===== src/rtl/cordic_rotation_top.sv =====
// Iterative rotation-mode CORDIC: rotates (x, y) by a binary-angle input, one micro-rotation per
// clock, then compensates the CORDIC gain with a Q8 multiply and saturates to the output width.
module cordic_rotation_top #(
    parameter int unsigned data_width   = 16,
    parameter int unsigned cordic_steps = 16,
    parameter int unsigned angle_width  = 20
) (
    input  logic                           clk,
    input  logic                           reset,
    input  logic                           start,
    input  logic signed [data_width-1:0]   x_in,
    input  logic signed [data_width-1:0]   y_in,
    input  logic signed [angle_width-1:0]  angle_in,
    output logic signed [data_width-1:0]   x_out,
    output logic signed [data_width-1:0]   y_out,
    output logic [cordic_steps-1:0]        micro_rotation,
    output logic                           busy,
    output logic                           done
);

    localparam int unsigned iw = data_width + 2;
    localparam int unsigned pw = iw + 9;
    localparam int unsigned cw = (cordic_steps > 1) ? $clog2(cordic_steps) : 1;
    localparam int          atan_shift = int'(angle_width) - 20;
    localparam logic signed [pw-1:0] k_inv = pw'(155);
    localparam logic signed [pw-1:0] sat_max =
        {{(pw - data_width + 1){1'b0}}, {(data_width - 1){1'b1}}};
    localparam logic signed [pw-1:0] sat_min =
        {{(pw - data_width + 1){1'b1}}, {(data_width - 1){1'b0}}};

    typedef enum logic [1:0] {StIdle, StIter, StScale} state_t;

    // Table is held at 20-bit binary-angle scale and shifted for other angle widths.
    function automatic logic signed [angle_width-1:0] atan_lut(input int unsigned idx);
        int     base;
        longint v;
        case (idx)
            0:  base = 131072;
            1:  base = 77376;
            2:  base = 40884;
            3:  base = 20753;
            4:  base = 10417;
            5:  base = 5213;
            6:  base = 2607;
            7:  base = 1304;
            8:  base = 652;
            9:  base = 326;
            10: base = 163;
            11: base = 81;
            12: base = 41;
            13: base = 20;
            14: base = 10;
            15: base = 5;
            16: base = 3;
            17: base = 1;
            18: base = 1;
            default: base = 0;
        endcase
        if (atan_shift >= 0) v = longint'(base) <<< atan_shift;
        else                 v = longint'(base) >>> (-atan_shift);
        return v[angle_width-1:0];
    endfunction

    function automatic logic signed [data_width-1:0] sat(input logic signed [pw-1:0] v);
        if (v > sat_max)      return sat_max[data_width-1:0];
        else if (v < sat_min) return sat_min[data_width-1:0];
        else                  return v[data_width-1:0];
    endfunction

    state_t                         state_q;
    logic signed [iw-1:0]           x_q, y_q;
    logic signed [angle_width-1:0]  z_q;
    logic [cw-1:0]                  step_q;
    logic [cordic_steps-1:0]        rot_q;

    logic                           d_pos, fold, last_step;
    logic signed [iw-1:0]           x_ext, y_ext, x_sh, y_sh, x_step, y_step;
    logic signed [angle_width-1:0]  atan_cur, z_step, z_init;
    logic signed [pw-1:0]           x_scaled, y_scaled;

    always_comb begin
        d_pos     = ~z_q[angle_width-1];
        atan_cur  = atan_lut(32'(step_q));
        x_sh      = x_q >>> step_q;
        y_sh      = y_q >>> step_q;
        x_step    = d_pos ? x_q - y_sh : x_q + y_sh;
        y_step    = d_pos ? y_q + x_sh : y_q - x_sh;
        z_step    = d_pos ? z_q - atan_cur : z_q + atan_cur;
        last_step = (step_q == cw'(cordic_steps - 1));
        // |angle| >= 90 deg: rotate by angle-180 and pre-negate the vector instead.
        fold      = angle_in[angle_width-1] ^ angle_in[angle_width-2];
        x_ext     = iw'(x_in);
        y_ext     = iw'(y_in);
        z_init    = fold ? {~angle_in[angle_width-1], angle_in[angle_width-2:0]} : angle_in;
        x_scaled  = (pw'(x_q) * k_inv) >>> 8;
        y_scaled  = (pw'(y_q) * k_inv) >>> 8;
    end

    always_ff @(posedge clk) begin
        if (reset) begin
            state_q        <= StIdle;
            x_q            <= '0;
            y_q            <= '0;
            z_q            <= '0;
            step_q         <= '0;
            rot_q          <= '0;
            x_out          <= '0;
            y_out          <= '0;
            micro_rotation <= '0;
            busy           <= 1'b0;
            done           <= 1'b0;
        end else begin
            done <= 1'b0;
            case (state_q)
                StIdle: begin
                    if (start) begin
                        x_q     <= fold ? -x_ext : x_ext;
                        y_q     <= fold ? -y_ext : y_ext;
                        z_q     <= z_init;
                        step_q  <= '0;
                        rot_q   <= '0;
                        busy    <= 1'b1;
                        state_q <= StIter;
                    end
                end
                StIter: begin
                    x_q           <= x_step;
                    y_q           <= y_step;
                    z_q           <= z_step;
                    rot_q[step_q] <= d_pos;
                    step_q        <= step_q + 1'b1;
                    if (last_step) state_q <= StScale;
                end
                StScale: begin
                    x_out          <= sat(x_scaled);
                    y_out          <= sat(y_scaled);
                    micro_rotation <= rot_q;
                    done           <= 1'b1;
                    busy           <= 1'b0;
                    state_q        <= StIdle;
                end
                default: state_q <= StIdle;
            endcase
        end
    end

endmodule

===== config.mk =====
export PLATFORM = ihp-sg13g2
export DESIGN_NAME = cordic_rotation_top
export DESIGN_NICKNAME = d
export VERILOG_FILES = /design/src/rtl/cordic_rotation_top.sv
export SDC_FILE = /design/constraint.sdc
export NUM_CORES = 1
export LEC_CHECK = 0
export ABC_CLOCK_PERIOD_IN_PS = 3400
export BUFFER_PORTS_ARGS = -buffer_cell sg13g2_buf_4
export CAP_MARGIN = 5
export CELL_PAD_IN_SITES_DETAIL_PLACEMENT = 1
export CELL_PAD_IN_SITES_GLOBAL_PLACEMENT = 1
export CORE_ASPECT_RATIO = 0.75
export CORE_MARGIN = 20
export CORE_UTILIZATION = 45
export DETAILED_ROUTE_END_ITERATION = 10
export HOLD_SLACK_MARGIN = 0.08
export PLACE_DENSITY_LB_ADDON = 0.1
export SYNTH_ARGS = -nofsm -noshare
export SYNTH_HDL_FRONTEND = slang
export SYNTH_SLANG_ARGS = --single-unit

===== constraint.sdc =====
create_clock -name clk -period 3.4 [get_ports clk]
set_clock_uncertainty 0.2 [all_clocks]
set_input_delay 0.17 -clock clk [delete_from_list [all_inputs] [get_ports clk]]
set_output_delay 0.17 -clock clk [all_outputs]
set_load 0.03 [all_outputs]

==> results.py <==
metrics = {
    "placed_design": {
        "pre_cts_slack_ns": -0.255,
        "hpwl_um": 91700,
        "portBuffers": 104,
        "finalWeightedCongestion": 0.530,
        "place_inst": 3632,
        "place_area_sq_um": 42100,
    },
    "synthesis": {
        "synth_ff_type": "dfrbpq_1",
        "yosys_warnings": 1,
        "synth_compound_area_share_pct": 22.0,
        "synthSimpleGateAreaFrac_pct": 26.7,
        "synth_cell_type_count": 38,
        "synthesis.area_sq_um": 38100,
        "synth-xor-area-share_pct": 15.1,
        "syn_avg_cell_area_sq_um": 12.1,
        "synth-seq-cells": 146,
        "synth_comb_area_leader": "simple AND/OR/NAND/NOR gates",
        "synth_mux_area_share_pct": 7.26,
        "ys_seq_area_share_pct": 18.8,
        "synthCells": 3157,
    },
    "detailed_routing": {
        "drcViolationCount": 0,
        "dr.pass1.iters": 5,
        "wirelength_um": 119000,
        "ant_nets": 0,
        "wl_per_cell_um": 30.1,
        "dr_total_vias": 25400,
        "drt_iter0_drc": 1557,
        "viasPerCell": 6.44,
    },
    "hold_path": {
        "hold_path_class": "flop to flop",
        "hold_start": "y_out[10]",
    },
    "critical_path": {
        "required_ns": 3.27,
        "arrival_ns": 3.63,
        "cp_max_fo": 7,
        "start_kind": "flop",
        "endpoint_kind": "flop",
        "path_class": "flop to flop",
        "critPathLaunch": "step_q[1]",
        "regToRegStartpoint": "step_q[1]",
    },
    "global_route": {
        "grt_pass1_wl_um": 176000,
        "grt_pass1_vias": 25100,
        "track_usage_pct": 13.3,
        "antenna_found_initial": 0,
        "grt_max_degree": 17,
        "grt.overflow.total": 0,
    },
    "timing": {
        "tightest_slew_ns": 0.456,
        "maxSlewViolCount": 0,
        "setup_tns_ns": -3.32,
        "hold-worst-slack_ns": 0.0946,
        "hold_viol": 0,
        "rsz0062_at_grt": "yes",
        "max-slew-margin-rel_pct": 81.8,
        "fin_ws_ns": -0.359,
        "period_share_pct": 111,
        "fanout_violations": 1,
        "min_period_ns": 3.76,
        "fmax_ghz": 0.266,
        "finalSetupViolCount": 28,
    },
    "floorplanning": {
        "num_rows": 65,
        "num_io_pins": 105,
        "start_util_pct": 46.2,
        "coreArea_sq_um": 82400,
        "die_h_um": 292,
        "dieArea_sq_um": 110000,
        "num_tap_cells": 0,
        "dieWidth_um": 376,
    },
    "cts": {
        "clkSinkCount": 146,
        "cts_tree": "done",
        "htreeDepth": 5,
        "root_buffer": "buf_16",
        "clk_latency_ns": 0.31,
        "clkTransAtPathRegs_ns": 0.02,
        "numCtsBuffers": 49,
        "clockBufferDepth": 3,
    },
    "pwr": {
        "p_leak_nw": 2020,
        "ir_drop_mv": 41.4,
        "power.density_nw_per_um2": 341,
        "power_mw": 16.2,
    },
    "finish": {
        "final_common_cell": "buf_1",
        "drive_gt1_share_pct": 11.4,
        "final_cells": 3936,
        "stdcell_area_sq_um": 47500,
        "n_antenna_cell": 0,
        "fin_util_pct": 57.6,
        "fill_cells": 6177,
        "layout_common_cells": "buf_1, nand2_1, xnor2_1",
        "syn2layout_area_growth_pct": 24.8,
        "final_nets": 3979,
    },
    "status": {
        "violations": "fanout limit, setup timing",
        "outcome": "complete, but fails checks",
    },
    "job": {
        "drv_cap": 0,
    },
}
## final cells by class
cell class,instances,area (sq um),area share [%]
tie cells,146,1060,2.23
multi-input cells,2518,27300,57.5
clock inverters,14,76.2,0.160
flip-flops and latches,146,7190,15.1
clock buffers,49,2220,4.68
inverters,143,798,1.68
repair buffers,920,8820,18.6
## final timing paths
| check | to | slack (ns) | cells past startpoint |
|---|---|---|---|
| worst max-delay path | x_q[13] | -0.36 | 21 |
| worst min-delay path | y_out[10] | 0.09 | 2 |
| worst min register to register | y_out[10] | 0.09 | 2 |
| worst max register to register | x_q[13] | -0.36 | 21 |
## logic make-up (layout without fill, tap and decap cells)
family	count (synthesis)	count (layout)
DFF	146	146
other	1	146
muxes	115	115
and+or+nand+nor	1194	1194
xor gates and xnor gates	395	395
buffers and inverters	492	1126
AOI/OAI and AO/OA	814	814
## power by group
part | total (mW) | switching (mW) | internal, mW
Sequential | 2.67 | 0.154 | 2.51
Combinational | 10.6 | 6.09 | 4.50
Clock | 2.95 | 0.853 | 2.10
## flip-flops by register name (all words and copies together) (netlist names), 4 cells and up
signal and cells:
atan_cur 18, micro_rotation 16, rot_q 16, step_q 4, x_out 16, x_q 18
y_out 16, y_q 18, z_q 20
## synth_stat cells, drive strengths merged (34+ instances only)
cell	count	area (sq um)
nand3	92	835
nor2b	73	680
inv	143	789
nand4	35	381
a21o	62	787
mux4	34	1300
a221oi	103	1500
buf	349	3110
nor2	281	2040
a22oi	88	955
nand2b	85	771
mux2	81	1470
xor2	91	1320
nor3	86	802
dfrbpq	146	7150
o21ai	297	2690
xnor2	304	4410
a21oi	264	2430
and2	88	798
nand2	341	2480
## what timing repair did
action | CTS | global route
pin swaps | 31 | 111
setup buffers | 80 | 111
setup endpoints to repair | 37 | 49
resized for setup | 30 | 176
hold buffers | 57 | 0
endpoints found under the hold margin | 61 | 0
## layer usage
layer | global-route usage (%) | wire, um
Metal2 | 32.2 | 59900
Metal3 | 21.7 | 51600
Metal4 | 0.506 | 6660
Metal5 | 0 | 360
## worst max-delay path, stage by stage, from the launching register on
cell and delay [ns]:
dfrbpq_2 0.19, buf_8 0.08, buf_16 0.08, mux4_1 0.28
buf_1 0.11, mux4_1 0.24, o21ai_1 0.10, nand2_1 0.06
nand3_1 0.08, buf_1 0.09, nand4_1 0.16, a22oi_1 0.20
nand4_1 0.23, and2_2 0.17, a221oi_1 0.24, a21o_1 0.18
nand3_1 0.10, buf_1 0.09, and2_1 0.07, a21o_1 0.11
xnor2_1 0.09, a221oi_1 0.36
No activity file was read; power rests on OpenSTA's default activity.
